===== src/rtl/reg_file_param.sv =====
// Purpose: parametrised 2-write/2-read register file with optional bypass, zero register and busy scoreboard.
// Latency: writes and reservations land on the next rising edge; read and busy outputs are combinational.
// Backpressure: none; every write, reserve and flush request is accepted in the cycle it is presented.
module reg_file_param #(
    parameter int DATA_W   = 16,
    parameter int ADDR_W   = 4,
    parameter int ZERO_REG = 0,
    parameter int BYPASS   = 1
) (
    input  logic              clk,
    input  logic              nClear,
    input  logic [ADDR_W-1:0] Aaddr,
    input  logic [ADDR_W-1:0] Baddr,
    output logic [DATA_W-1:0] A,
    output logic [DATA_W-1:0] B,
    input  logic [ADDR_W-1:0] Caddr,
    input  logic [DATA_W-1:0] C,
    input  logic              load,
    input  logic [ADDR_W-1:0] Daddr,
    input  logic [DATA_W-1:0] D,
    input  logic              loadD,
    input  logic              reserve,
    input  logic [ADDR_W-1:0] Raddr,
    input  logic              flush,
    output logic              busyA,
    output logic              busyB
);

    localparam int DEPTH = 1 << ADDR_W;
    localparam logic [ADDR_W-1:0] ADDR_ZERO = '0;
    localparam logic HAS_ZERO = (ZERO_REG != 0);
    localparam logic HAS_BYP  = (BYPASS != 0);

    logic [DATA_W-1:0] regs [DEPTH];
    logic [DEPTH-1:0]  busy;

    logic we_c;
    logic we_d;
    logic rsv_vld;

    // Port D loses to port C on a shared address; address 0 is inert when hardwired to zero.
    always_comb begin
        we_c    = load && !(HAS_ZERO && (Caddr == ADDR_ZERO));
        we_d    = loadD && !(HAS_ZERO && (Daddr == ADDR_ZERO))
                  && !(load && (Caddr == Daddr));
        rsv_vld = reserve && !flush && !(HAS_ZERO && (Raddr == ADDR_ZERO));
    end

    always_ff @(posedge clk or negedge nClear) begin
        if (!nClear) begin
            for (int i = 0; i < DEPTH; i++) begin
                regs[i] <= '0;
            end
        end else begin
            if (we_c) begin
                regs[Caddr] <= C;
            end
            if (we_d) begin
                regs[Daddr] <= D;
            end
        end
    end

    // Flush beats everything; a reservation beats a completing write so the newest producer is tracked.
    always_ff @(posedge clk or negedge nClear) begin
        if (!nClear) begin
            busy <= '0;
        end else begin
            for (int i = 0; i < DEPTH; i++) begin
                if (flush) begin
                    busy[i] <= 1'b0;
                end else if (rsv_vld && (Raddr == ADDR_W'(i))) begin
                    busy[i] <= 1'b1;
                end else if ((we_c && (Caddr == ADDR_W'(i))) ||
                             (we_d && (Daddr == ADDR_W'(i)))) begin
                    busy[i] <= 1'b0;
                end
            end
        end
    end

    logic a_hit_c, a_hit_d, b_hit_c, b_hit_d;
    logic a_zero, b_zero;

    always_comb begin
        a_hit_c = HAS_BYP && we_c && (Caddr == Aaddr);
        a_hit_d = HAS_BYP && we_d && (Daddr == Aaddr);
        b_hit_c = HAS_BYP && we_c && (Caddr == Baddr);
        b_hit_d = HAS_BYP && we_d && (Daddr == Baddr);
        a_zero  = HAS_ZERO && (Aaddr == ADDR_ZERO);
        b_zero  = HAS_ZERO && (Baddr == ADDR_ZERO);
    end

    always_comb begin
        A = regs[Aaddr];
        if (a_zero) begin
            A = '0;
        end else if (a_hit_c) begin
            A = C;
        end else if (a_hit_d) begin
            A = D;
        end

        B = regs[Baddr];
        if (b_zero) begin
            B = '0;
        end else if (b_hit_c) begin
            B = C;
        end else if (b_hit_d) begin
            B = D;
        end

        busyA = busy[Aaddr] && !a_zero && !a_hit_c && !a_hit_d;
        busyB = busy[Baddr] && !b_zero && !b_hit_c && !b_hit_d;
    end

endmodule


===== config.mk =====
export PLATFORM = ihp-sg13g2
export DESIGN_NAME = reg_file_param
export DESIGN_NICKNAME = d
export VERILOG_FILES = /design/src/rtl/reg_file_param.sv
export SDC_FILE = /design/constraint.sdc
export NUM_CORES = 1
export LEC_CHECK = 0
export ABC_AREA = 0
export ABC_CLOCK_PERIOD_IN_PS = 2870
export BUFFER_PORTS_ARGS = -buffer_cell sg13g2_buf_4
export CELL_PAD_IN_SITES_DETAIL_PLACEMENT = 2
export CELL_PAD_IN_SITES_GLOBAL_PLACEMENT = 2
export CORE_AREA = 18 18 320 323
export CTS_CLUSTER_DIAMETER = 120
export CTS_CLUSTER_SIZE = 6
export DETAILED_ROUTE_END_ITERATION = 12
export DIE_AREA = 0 0 338 341
export GPL_TIMING_DRIVEN = 0
export PLACE_DENSITY_LB_ADDON = 0.1
export SETUP_SLACK_MARGIN = 0.1
export SLEW_MARGIN = 10
export SYNTH_ARGS = -nofsm -noshare
export SYNTH_HDL_FRONTEND = slang
export SYNTH_SLANG_ARGS = --single-unit

===== constraint.sdc =====
create_clock -name clk -period 2.87 [get_ports clk]
set_input_delay 0 -clock clk [delete_from_list [all_inputs] [get_ports clk]]
set_output_delay 0 -clock clk [all_outputs]
set_load 0.01 [all_outputs]

Word level (Yosys, flattened, before mapping)
Cells that the tools add are included.

Flip-flop bits (word level): 272. Input bits: 58. Output and inout bits: 34. Word-level logic and storage cells: 266.

Order comparisons: 8. Equality and inequality tests: 50. Muxes and demuxes: 70. Bitwise operators: 4. Reduce and logical (&&, ||, !) cells: 102.

Operators with widths (number): $bwmux W256 (2); $mux W256 (2); $mux W16 (10); $bmux W16 S4 (2); $demux W16 S4 (2); $eq A4 B4 Y1 const B (24); $logic_and A1 B1 Y1 (61); $mux W1 (50); $eq A4 B3 Y1 const B (12); $reduce_bool A3 Y1 (16); $eq A4 B2 Y1 const B (6); $eq A4 B4 Y1 (5); $ge A5 B5 Y1 const B (4); $not A4 Y5 (4); $logic_or A1 B1 Y1 (16); $eq A4 B1 Y1 const B (3); $logic_not A4 Y1 (3); $lt A4 B5 Y1 const B (2); $lt A5 B1 Y1 const B (2); $bmux W1 S4 (2); $logic_not A1 Y1 (6).

Logic depth before layout (Yosys ltp)
Gate-level depths: netlist of run 1.

Depth in word-level cells: 9. Mapped depth: 9. Mapped depth without buffers: 5.

Worst setup path after synthesis of run 1
OpenSTA, ideal clock, no wires.

Kind: input to register. From: input port load. To: register regs[54] (netlist name). Arrival: 0.952 ns. Path slack: 1.796 ns. Stages: 9. Buffers on the path: 4. Cells stage by stage: buf_4 -> nor2b_1 -> nand2b_1 -> buf_2 -> nor2_1 -> buf_4 -> buf_4 -> mux2_1 -> mux2_1.

Cells in the longest elaborated chain, start to end: 4. Elaborated cells between the ends (all ways): 6. Those cells by class: mux (3); reduce/logical (3).

RTL lines: from (decl) (RTL line 18) `input logic load,`; $logic_and A1 B1 Y1 (RTL line 45) `&& !(load && (Caddr == Daddr));`; $logic_not A1 Y1 (RTL line 45); $logic_and A1 B1 Y1 (RTL line 45); $mux W256 (*) (RTL line 58) `if (we_d) begin`; to (signal, indexed assignment) (RTL line 52) `regs[i] <= '0;`; to (signal, indexed assignment) (RTL line 56) `regs[Caddr] <= C;`; to (signal, indexed assignment) (RTL line 59) `regs[Daddr] <= D;`; to (decl) (RTL line 34) `logic [DATA_W-1:0] regs [DEPTH];`.

Mark *: on every way between the ends. The rest lies on a longest branch, timed or not. A chain may end at the register's enable or synchronous reset.

Worst setup path in the final report of run 1
From: input port Baddr[2]. To: output port B[1].

Cells in the longest elaborated chain, start to end: 6. Elaborated cells between the ends (all ways): 10. Those cells by class: eq/ne (2); mux (5); bitwise (1); reduce/logical (2).

RTL lines: from (decl) (RTL line 13) `input logic [ADDR_W-1:0] Baddr,`; $not A4 Y5 (implied by the code) (RTL line 104) `B = regs[Baddr];`; $bmux W16 S4 (RTL line 104); $mux W16 (implied by the code) (2 in a row) (RTL line 104); $mux W16 (RTL line 109) `end else if (b_hit_d) begin`; $mux W16 (*) (RTL line 107) `end else if (b_hit_c) begin`; to (decl) (RTL line 15) `output logic [DATA_W-1:0] B,`.

Mark *: on every way between the ends. The rest lies on a longest branch, timed or not. The select of a mux whose other input is x is not followed.

==> results of run 1 <==
cells in the mapped netlist:
cell | number | share of area
nand3_1 | 5 | 0.0013
a21oi_1 | 58 | 0.015
nor2_1 | 36 | 0.0076
a21o_1 | 3 | 0.0011
a22oi_1 | 64 | 0.020
buf_16 | 3 | 0.0040
and4_1 | 1 | 0.00042
or2_1 | 4 | 0.0011
or4_1 | 6 | 0.0025
nand3b_1 | 4 | 0.0015
nand2_1 | 27 | 0.0057
nor2_2 | 1 | 0.00032
buf_1 | 118 | 0.025
o21ai_1 | 35 | 0.0093
nand4_1 | 2 | 0.00064
nor2b_1 | 52 | 0.014
or3_1 | 34 | 0.013
nor3_1 | 11 | 0.0029
a221oi_1 | 32 | 0.014
a21oi_2 | 1 | 0.00042
xnor2_1 | 6 | 0.0025
buf_4 | 37 | 0.016
inv_1 | 14 | 0.0022
mux2_1 | 448 | 0.24
nand2b_1 | 11 | 0.0029
nand2_2 | 1 | 0.00032
buf_8 | 16 | 0.011
nor4_1 | 8 | 0.0025
dfrbpq_1 | 272 | 0.39
buf_2 | 59 | 0.016
and2_1 | 38 | 0.010
and3_1 | 32 | 0.012
mux4_1 | 138 | 0.15
xor2_1 | 14 | 0.0059
logic make-up after synthesis:
group,count (synthesis)
muxes,586
and+or+nand+nor,273
DFF,272
buffers and inverters,247
AOI/OAI and AO/OA,193
xor gates and xnor gates,20
worst reg2reg max path: stages (launching register included):
cell      delay (ps)
dfrbpq_1         210
inv_1             50
or4_1            200
o21ai_1           50
layout make-up:
| type | count | area [sq um] | area share |
|---|---|---|---|
| multi-input cells | 1072 | 18410 | 0.4675 |
| flip-flops and latches | 272 | 13330 | 0.3384 |
| clock buffers | 57 | 2586 | 0.06566 |
| repair buffers | 281 | 2527 | 0.06418 |
| plain buffers | 233 | 2442 | 0.06202 |
| inverters | 14 | 76.20 | 0.001935 |
| clock inverters | 1 | 10.89 | 0.0002765 |
per-layer routing:
metal | vias up | GRT usage | share of wire
Metal5 | - | 0.0006863 | 0.0021
Metal4 | 16 | 0.01405 | 0.058
Metal3 | 641 | 0.2476 | 0.46
Metal2 | 8143 | 0.3423 | 0.48
Metal1 | 7016 | - | -
final timing paths:
kind | start | to | slack, ps | cells past startpoint
min reg2reg | busy[0]$_DFFE_PN0P_ | busy[0]$_DFFE_PN0P_ | 390 | 3
min in group asynchronous | nClear | regs[246]$_DFF_PN0_ | 460 | 3
max | Baddr[2] | B[1] | 260 | 10
max reg2reg | busy[2]$_DFFE_PN0P_ | busy[2]$_DFFE_PN0P_ | 2220 | 3
max in group asynchronous | nClear | regs[100]$_DFF_PN0_ | 1510 | 6
min | C[0] | regs[112]$_DFF_PN0_ | 50 | 3
power groups by stage:
stage          logic [mW]  clock network [mW]  registers [mW]
2_1_floorplan        1.98                   0            6.66
3_3_place_gp         2.67                   0            6.87
3_5_place_dp         2.86                   0            6.87
4_1_cts              2.90                4.28            6.84
5_1_grt              3.10                4.45            6.93
6_report             2.93                4.33            6.86
state kept, by name, summed over array words and instances (netlist names):
signal	count
busy	16
regs	256
metrics by stage:
stage	worst slack [ps]	instances
2_1_floorplan	1796	1591
3_3_place_gp	503.7	1632
3_5_place_dp	301.5	1851
4_1_cts	305.3	1930
5_1_grt	189.4	1930
6_report	263.5	1930
==> summary.md, run 1 <==
| Metric | Value |
|---|---|
| Yosys warnings | `1` |
| Critical Path AT | `2610 ps` |
| CTS buffer count | `55` |
| Cell area after placement | `0.03644 sq mm` |
| Grt total ovfl | `0` |
| Clock Latency Late Sink | `290 ps` |
| CTS Buffer Depth | `3` |
| Static Leak | `3503 nW` |
| Post-synth cell types | `34` |
| Post-CTS Setup Inserts | `0` |
| XOR/XNOR share of the synthesized area | `0.008476` |
| CP peak stage delay | `490 ps` |
| Final-stage net count | `1987` |
| Netlist Area Pre-Place | `0.03425 sq mm` |
| Tapcell count | `0` |
| Clock Skews | `0 ps` |
| Die Span Y | `341 um` |
| Clk sinks | `272` |
| Max Cap Viol | `0` |
| Hold_ws | `49.16 ps` |
| CTS tree | `built` |
| Max-fanout violation count | `0` |
| Sequential element share of the synthesized area | `0.3890` |
| CP Class | `in -> out` |
| Simple-Gate Fraction of Synth Area | `0.07813` |
| Crit-path most repeated cell | `buf_4` |
| Core area | `0.09116 sq mm` |
| Setup Viol. Count Final | `0` |
| Commonest non-fill, non-tap cells in the layout | `mux2_1, buf_1, dfrbpq_1` |
| Clock transition at path regs | `20 ps` |
| Antenna cells | `0` |
| Crit path time final | `2606 ps` |
| Most common cell after layout, fill and taps aside | `mux2_1` |
| Flop and latch count out of synthesis | `272` |
| Pwr per Cell Area | `358.4 mW/mm^2` |
| Die ar. | `0.1153 sq mm` |
| Post-Synthesis Cells | `1591` |
| Final Max Slew Viols | `0` |
| Post-CTS Resized | `0` |
| Max-slew headroom | `0.7378` |
| Initial antenna violation count | `1` |
| Worst setup SP type | `primary input` |
| Final instance area | `0.03938 sq mm` |
| Vias | `15820` |
| Flop pwr share | `0.486` |
| DR WL/cell | `69.33 um` |
| Post-layout util | `0.4320` |
| Metal4 WL | `7.818 mm` |
| Global-route wire length before repair | `177.3 mm` |
| Power Internal | `10.92 mW` |
| Peak supply drop | `0.006220 V` |
| Final Hold Viols | `0` |
| Layout cell share with drive strength beyond 1 | `0.1124` |
| Worst EP required | `2870 ps` |
| Vias in the first global route | `16470` |
| Total Power | `14.11 mW` |
| Final ANT Viol Nets | `0` |
| Drt drc | `0` |
| Fillcell total | `5534` |
| Period utilization | `0.9082` |
| First-pass DRT Iterations | `5` |
| Synthesized area per cell | `21.53 sq um` |
| Crit-path slowest cell | `buf_1` |
| Vias/cell | `8.195` |
| DRT iter0 DRCs | `1460` |
| Compound-Gate Fraction of Synth Area | `0.06000` |
| Metal2 WL | `64.08 mm` |
| Chip Width | `338 um` |
| Setup TNS | `0 ps` |
| Site row count | `80` |
| Worst-path cell chain | `buf_2 > buf_4 > buf_1 > buf_4 > buf_1 > mux4_1 > a22oi_1 > a221oi_1 > or3_1 > buf_4` |
| Metal3 wire length | `61.63 mm` |
| Gpl congestion | `0.4972` |
| Starting Density | `0.3758` |
| GRT Util Overall | `0.1489` |
| Largest family of logic cells by synthesized area | `multiplexers` |
| Hold Crit Class | `in -> reg` |
| Max Freq | `383.7 MHz` |
| CP Max Fanout | `8` |
| Status | `completed` |
| RSZ-0062 raised after global routing | `false` |
| Clock power share | `0.307` |
| Logic pwr share | `0.207` |
| Port bufs | `41` |
| Top Family by Delay on Critical Path | `buffers and inverters` |
| Kind of end point of the critical path | `output port` |
| Hpwl dp | `104.8 mm` |
| Portion of netlist area occupied by mux cells | `0.3908` |
| Ports | `92` |
| Mapped Nets | `1649` |
| Switching component of the power | `3.190 mW` |
| H-Tree Depth | `3` |
| Worst slew pin tran | `657.5 ps` |
| Sw frac | `0.2260` |
| CTS hold repair buffers | `21` |
| Root buf cell | `buf_16` |
| Worst path buffer plus inverter count | `6` |
| Final wirelength | `133.8 mm` |
| Area grow syn2layout | `14.96%` |
| Largest net degree at the start of global routing | `9` |
(Power assumes the default switching activity.)
==> run 2, diff against run 1 <==
--- a/config.mk
+++ b/config.mk
@@ -10,11 +10,11 @@
 export BUFFER_PORTS_ARGS = -buffer_cell sg13g2_buf_4
 export CELL_PAD_IN_SITES_DETAIL_PLACEMENT = 2
 export CELL_PAD_IN_SITES_GLOBAL_PLACEMENT = 2
-export CORE_AREA = 18 18 320 323
+export CORE_AREA = 18 18 281 284
 export CTS_CLUSTER_DIAMETER = 120
 export CTS_CLUSTER_SIZE = 6
 export DETAILED_ROUTE_END_ITERATION = 12
-export DIE_AREA = 0 0 338 341
+export DIE_AREA = 0 0 299 302
 export GPL_TIMING_DRIVEN = 0
 export PLACE_DENSITY_LB_ADDON = 0.1
 export SETUP_SLACK_MARGIN = 0.1
==> summary.md, run 2 (synthesis gave the netlist of run 1 again) <==
| Metric | Value |
|---|---|
| Most common cell after layout, fill and taps aside | `mux2_1` |
| Drt drc | `0` |
| Hold Path Stages | `3` |
| Worst slew pin tran | `618.8 ps` |
| Site row count | `70` |
| Static Leak | `2165 nW` |
| Post-layout util | `0.5662` |
| Crit-path slowest cell | `buf_1` |
| Clk sinks | `272` |
| Post-CTS Setup Inserts | `0` |
| Starting Density | `0.4931` |
| Max-slew headroom | `0.7532` |
| Metal2 WL | `57.77 mm` |
| Regs by FF count | `regs x256, busy x16` |
| Final ANT Viol Nets | `0` |
| Hpwl dp | `97.06 mm` |
| Gpl congestion | `0.4985` |
| Initial antenna violation count | `0` |
| Worst path buffer plus inverter count | `6` |
| Layout cell share with drive strength beyond 1 | `0.1119` |
| Setup TNS | `0 ps` |
| Peak supply drop | `0.006821 V` |
| Cell area after placement | `0.03643 sq mm` |
| Final wirelength | `124.2 mm` |
| Most flops, register | `regs` |
| Clock Skews | `0 ps` |
| Global-route wire length before repair | `167.7 mm` |
| Antenna cells | `0` |
| Vias | `16020` |
| Final instance area | `0.03934 sq mm` |
| Fillcell total | `3775` |
| Core area | `0.06947 sq mm` |
| Max Cap Viol | `0` |
| Die ar. | `0.09030 sq mm` |
| CTS tree | `built` |
| Metal3 wire length | `56.18 mm` |
| DRT iter0 DRCs | `1379` |
| Setup Viol. Count Final | `0` |
| Commonest non-fill, non-tap cells in the layout | `mux2_1, buf_1, dfrbpq_1` |
| Clock Latency Late Sink | `350 ps` |
| Crit path time final | `2590 ps` |
| DR WL/cell | `64.06 um` |
| Crit path depth | `10` |
| Chip Width | `299 um` |
| Pwr per Cell Area | `350.7 mW/mm^2` |
| Worst slack, placed | `392.9 ps` |
| Critical Path AT | `2590 ps` |
| Max Freq | `386.1 MHz` |
| Area grow syn2layout | `14.84%` |
| GRT Util Overall | `0.1783` |
| Kind of end point of the critical path | `output port` |
| First-pass DRT Iterations | `5` |
| Area used by multi-input combinational logic | `0.01841 sq mm` |
| CTS Buffer Depth | `3` |
| Period utilization | `0.9025` |
| Die Span Y | `302 um` |
| Max reg flops | `256` |
| Worst EP required | `2870 ps` |
| Tapcell count | `0` |
| Largest net degree at the start of global routing | `9` |
| Clock transition at path regs | `20 ps` |
| Final WS setup | `279.9 ps` |
| CP peak stage delay | `450 ps` |
| Final-stage net count | `1996` |
| Root buf cell | `buf_8` |
| CTS buffer count | `55` |
| R2R depth | `3` |
| Status | `completed` |
| CP Class | `in -> out` |
| H-Tree Depth | `3` |
| Crit-path most repeated cell | `buf_4` |
| Metal4 WL | `10.01 mm` |
| Reg area | `0.01333 sq mm` |
| Max-fanout violation count | `0` |
| Top Family by Delay on Critical Path | `buffers and inverters` |
| Final Max Slew Viols | `0` |
| CP Max Fanout | `8` |
| Final Hold Viols | `0` |
| RSZ-0062 raised after global routing | `false` |
| Worst setup SP type | `primary input` |
| Hold Crit Class | `in -> reg` |
| Worst-path cell chain | `buf_2 > buf_4 > buf_1 > buf_4 > buf_1 > mux4_1 > a22oi_1 > a221oi_1 > or3_1 > buf_4` |
| Ports | `92` |
| Grt total ovfl | `0` |
| Vias/cell | `8.262` |
| Port bufs | `41` |
| Vias in the first global route | `16220` |
## run 2: changes by cell type in the layout (fill, tap and decap cells not counted), sizes merged
cell,before,now
buf,550,549
dlygate4sd3,21,31
## run 2: worst paths after layout
kind	start	end	slack, ps
worst max-delay path	Baddr[2]	B[3]	280
worst min-delay path	Raddr[3]	busy[11]$_DFFE_PN0P_	20
worst max register to register	regs[111]$_DFF_PN0_	regs[111]$_DFF_PN0_	1900
worst min register to register	busy[2]$_DFFE_PN0P_	busy[2]$_DFFE_PN0P_	380
max in group asynchronous	nClear	regs[114]$_DFF_PN0_	1610
min in group asynchronous	nClear	regs[215]$_DFF_PN0_	220
## run 2: final cells by class
cell class	count	share of cell area
Multi-Input combinational cell	1072	0.4680
Sequential cell	272	0.3387
Timing Repair Buffer	290	0.06822
Buffer	233	0.06208
Clock buffer	57	0.06074
Inverter	14	0.001937
Clock inverter	1	0.0002767
## run 2: metrics by stage
stage	total power, mW	hold WS, ps	cells
CTS	13.68	2.910	1938
global placement	9.460	303.0	1632
floorplan	8.640	97.01	1591
global route	14.13	0.1920	1939
finish	13.80	21.07	1939
detailed placement	9.680	179.8	1850
## run 2: worst min-delay path: stages
cell and delay, ps:
buf_1 110, nand2b_1 140, o21ai_1 70
## run 2: metal layers
| layer | GRT usage | part of all wire |
|---|---|---|
| Metal2 | 0.4160 | 0.47 |
| Metal3 | 0.2856 | 0.45 |
| Metal4 | 0.02752 | 0.081 |
| Metal5 | 0.0005320 | 0.0020 |
## run 2: timing repair
| action | in CTS | in global routing |
|---|---|---|
| endpoints found under the setup margin | 0 | 0 |
| resized for setup | 0 | 0 |
| hold buffers | 30 | 1 |
| endpoints found under the hold margin | 35 | 1 |
## run 2: power breakdown
group | switching [mW] | internal (mW) | total [mW]
clock network | 1.35 | 2.64 | 4.00
logic | 1.23 | 1.70 | 2.93
registers | 0.527 | 6.34 | 6.87
==> run 3, diff against run 2 <==
--- a/config.mk
+++ b/config.mk
@@ -17,6 +17,7 @@
 export DIE_AREA = 0 0 299 302
 export GPL_TIMING_DRIVEN = 0
 export PLACE_DENSITY_LB_ADDON = 0.1
+export REMOVE_ABC_BUFFERS = 1
 export SETUP_SLACK_MARGIN = 0.1
 export SLEW_MARGIN = 10
 export SYNTH_ARGS = -nofsm -noshare
==> summary.md, run 3 (synthesis gave the netlist of run 1 again) <==
| Metric | Value |
|---|---|
| Ports | `92` |
| Clock Skews | `0 ps` |
| Post-CTS Setup Inserts | `0` |
| Clock Latency Late Sink | `330 ps` |
| Kind of end point of the critical path | `output port` |
| Setup TNS | `0 ps` |
| Hold_ws | `33.99 ps` |
| Pwr per Cell Area | `355.6 mW/mm^2` |
| Clock transition at path regs | `30 ps` |
| CP Max Fanout | `8` |
| Max reg flops | `256` |
| Starting Density | `0.4931` |
| Chip Width | `299 um` |
| Initial antenna violation count | `0` |
| Final Max Slew Viols | `0` |
| H-Tree Depth | `3` |
| Status | `completed` |
| DRT iter0 DRCs | `1387` |
| RSZ-0062 raised after global routing | `false` |
| Reg2reg start | `busy[8]$_DFFE_PN0P_` |
| First-pass DRT Iterations | `5` |
| Worst slew pin tran | `1215 ps` |
| Max-slew headroom | `0.5154` |
| Site row count | `70` |
| Final Hold Viols | `0` |
| Max Freq | `380.9 MHz` |
| Tapcell count | `0` |
| Core area | `0.06947 sq mm` |
| Total Power | `13.65 mW` |
| Gpl congestion | `0.4828` |
| DR WL/cell | `62.94 um` |
| Area used by multi-input combinational logic | `0.01843 sq mm` |
| GRT Util Overall | `0.1663` |
| Clk sinks | `272` |
| Grt total ovfl | `0` |
| Final ANT Viol Nets | `0` |
| Critical Path AT | `2630 ps` |
| Metal3 wire length | `52.65 mm` |
| Most flops, register | `regs` |
| CTS buffer count | `55` |
| Final wirelength | `116.3 mm` |
| Max Cap Viol | `0` |
| CTS Buffer Depth | `3` |
| Fillcell total | `3760` |
| Cell area after placement | `0.03534 sq mm` |
| Metal2 WL | `55.89 mm` |
| Flop2flop setup slack | `1870 ps` |
| Root buf cell | `buf_8` |
| CTS tree | `built` |
| Vias in the first global route | `15840` |
| Die ar. | `0.09030 sq mm` |
| Vias | `15560` |
| Worst setup SP type | `primary input` |
| Commonest non-fill, non-tap cells in the layout | `mux2_1, buf_1, dfrbpq_1` |
| Worst EP required | `2870 ps` |
| Metal4 WL | `7.226 mm` |
| Hold Crit Class | `in -> reg` |
| Largest net degree at the start of global routing | `9` |
| Final instance area | `0.03837 sq mm` |
| Reg area | `0.01333 sq mm` |
| Period utilization | `0.9149` |
| Final-stage net count | `1905` |
| Global-route wire length before repair | `159.4 mm` |
| Layout cell share with drive strength beyond 1 | `0.08496` |
| Die Span Y | `302 um` |
| Port bufs | `91` |
| Peak supply drop | `0.005339 V` |
| Reg2reg end | `busy[8]$_DFFE_PN0P_` |
| Antenna cells | `0` |
| Vias/cell | `8.420` |
| Worst setup path startpoint | `Aaddr[2]` |
| CP Class | `in -> out` |
| Regs by FF count | `regs x256, busy x16` |
| Area grow syn2layout | `12.02%` |
| R2R depth | `4` |
| Crit path time final | `2626 ps` |
| Drt drc | `0` |
| Setup Viol. Count Final | `0` |
| Most common cell after layout, fill and taps aside | `mux2_1` |
| Hpwl dp | `86.47 mm` |
| Static Leak | `2219 nW` |
| Max-fanout violation count | `0` |
| Crit path to | `A[3]` |
[run 3: changes by cell type in the layout (fill, tap and decap cells not counted), sizes merged]
cell         delta
buf            -97
dlygate4sd3     +6
[run 3: metal layers]
metal   track usage  vias up  share of wire
Metal1            -     6836              -
Metal4      0.01621       33          0.062
Metal2       0.3945     7981           0.48
Metal3       0.2678      711           0.45
Metal5     0.001482        -         0.0048
[run 3: critical path, stage by stage]
cell      delay, ps
buf_4            80
buf_1           240
buf_1           410
xor2_1          180
nor4_2          460
buf_1           470
buf_1           330
a221oi_1        160
or3_1           180
buf_4            90
[run 3: layout make-up]
| class | instances | area share |
|---|---|---|
| clock buffers | 57 | 0.06228 |
| flip-flops and latches | 272 | 0.3473 |
| repair buffers | 432 | 0.1078 |
| inverters | 14 | 0.001986 |
| clock inverters | 1 | 0.0002837 |
| multi-input cells | 1072 | 0.4804 |
[run 3: how the worst min path moves through the flow]
| stage | from | endpoint | cells past startpoint | slack, ps |
|---|---|---|---|---|
| final | reserve | busy[3]$_DFFE_PN0P_ | 4 | 30 |
| after detailed placement | D[4] | regs[36]$_DFF_PN0_ | 2 | 210 |
| after CTS | reserve | busy[3]$_DFFE_PN0P_ | 4 | 7 |
| after floorplan | nClear | busy[0]$_DFFE_PN0P_ | 0 | 100 |
| after global placement | D[15] | regs[79]$_DFF_PN0_ | 3 | 240 |
| after global routing | reserve | busy[3]$_DFFE_PN0P_ | 4 | 8 |
[run 3: through the flow]
stage / util / instances / setup slack [ps]
2_1_floorplan: - / 1358 / 1049
3_3_place_gp: 0.4769 / 1449 / -2153
3_5_place_dp: 0.5087 / 1753 / 46.58
4_1_cts: 0.5522 / 1848 / 158.0
5_1_grt: 0.5523 / 1848 / 176.6
6_report: 0.5523 / 1848 / 244.3
[run 3: report_power, final]
part	total (mW)	internal [mW]	switching (mW)
clock	4.02	2.65	1.37
sequential	6.85	6.34	0.509
combinational	2.78	1.68	1.10
total	13.6	10.7	2.97
[run 3: repair_timing]
item                                   CTS  global route
hold buffers                            37             0
setup endpoints to repair               10            10
pin swaps                                0             0
endpoints found under the hold margin   56             0
resized for setup                        2             3
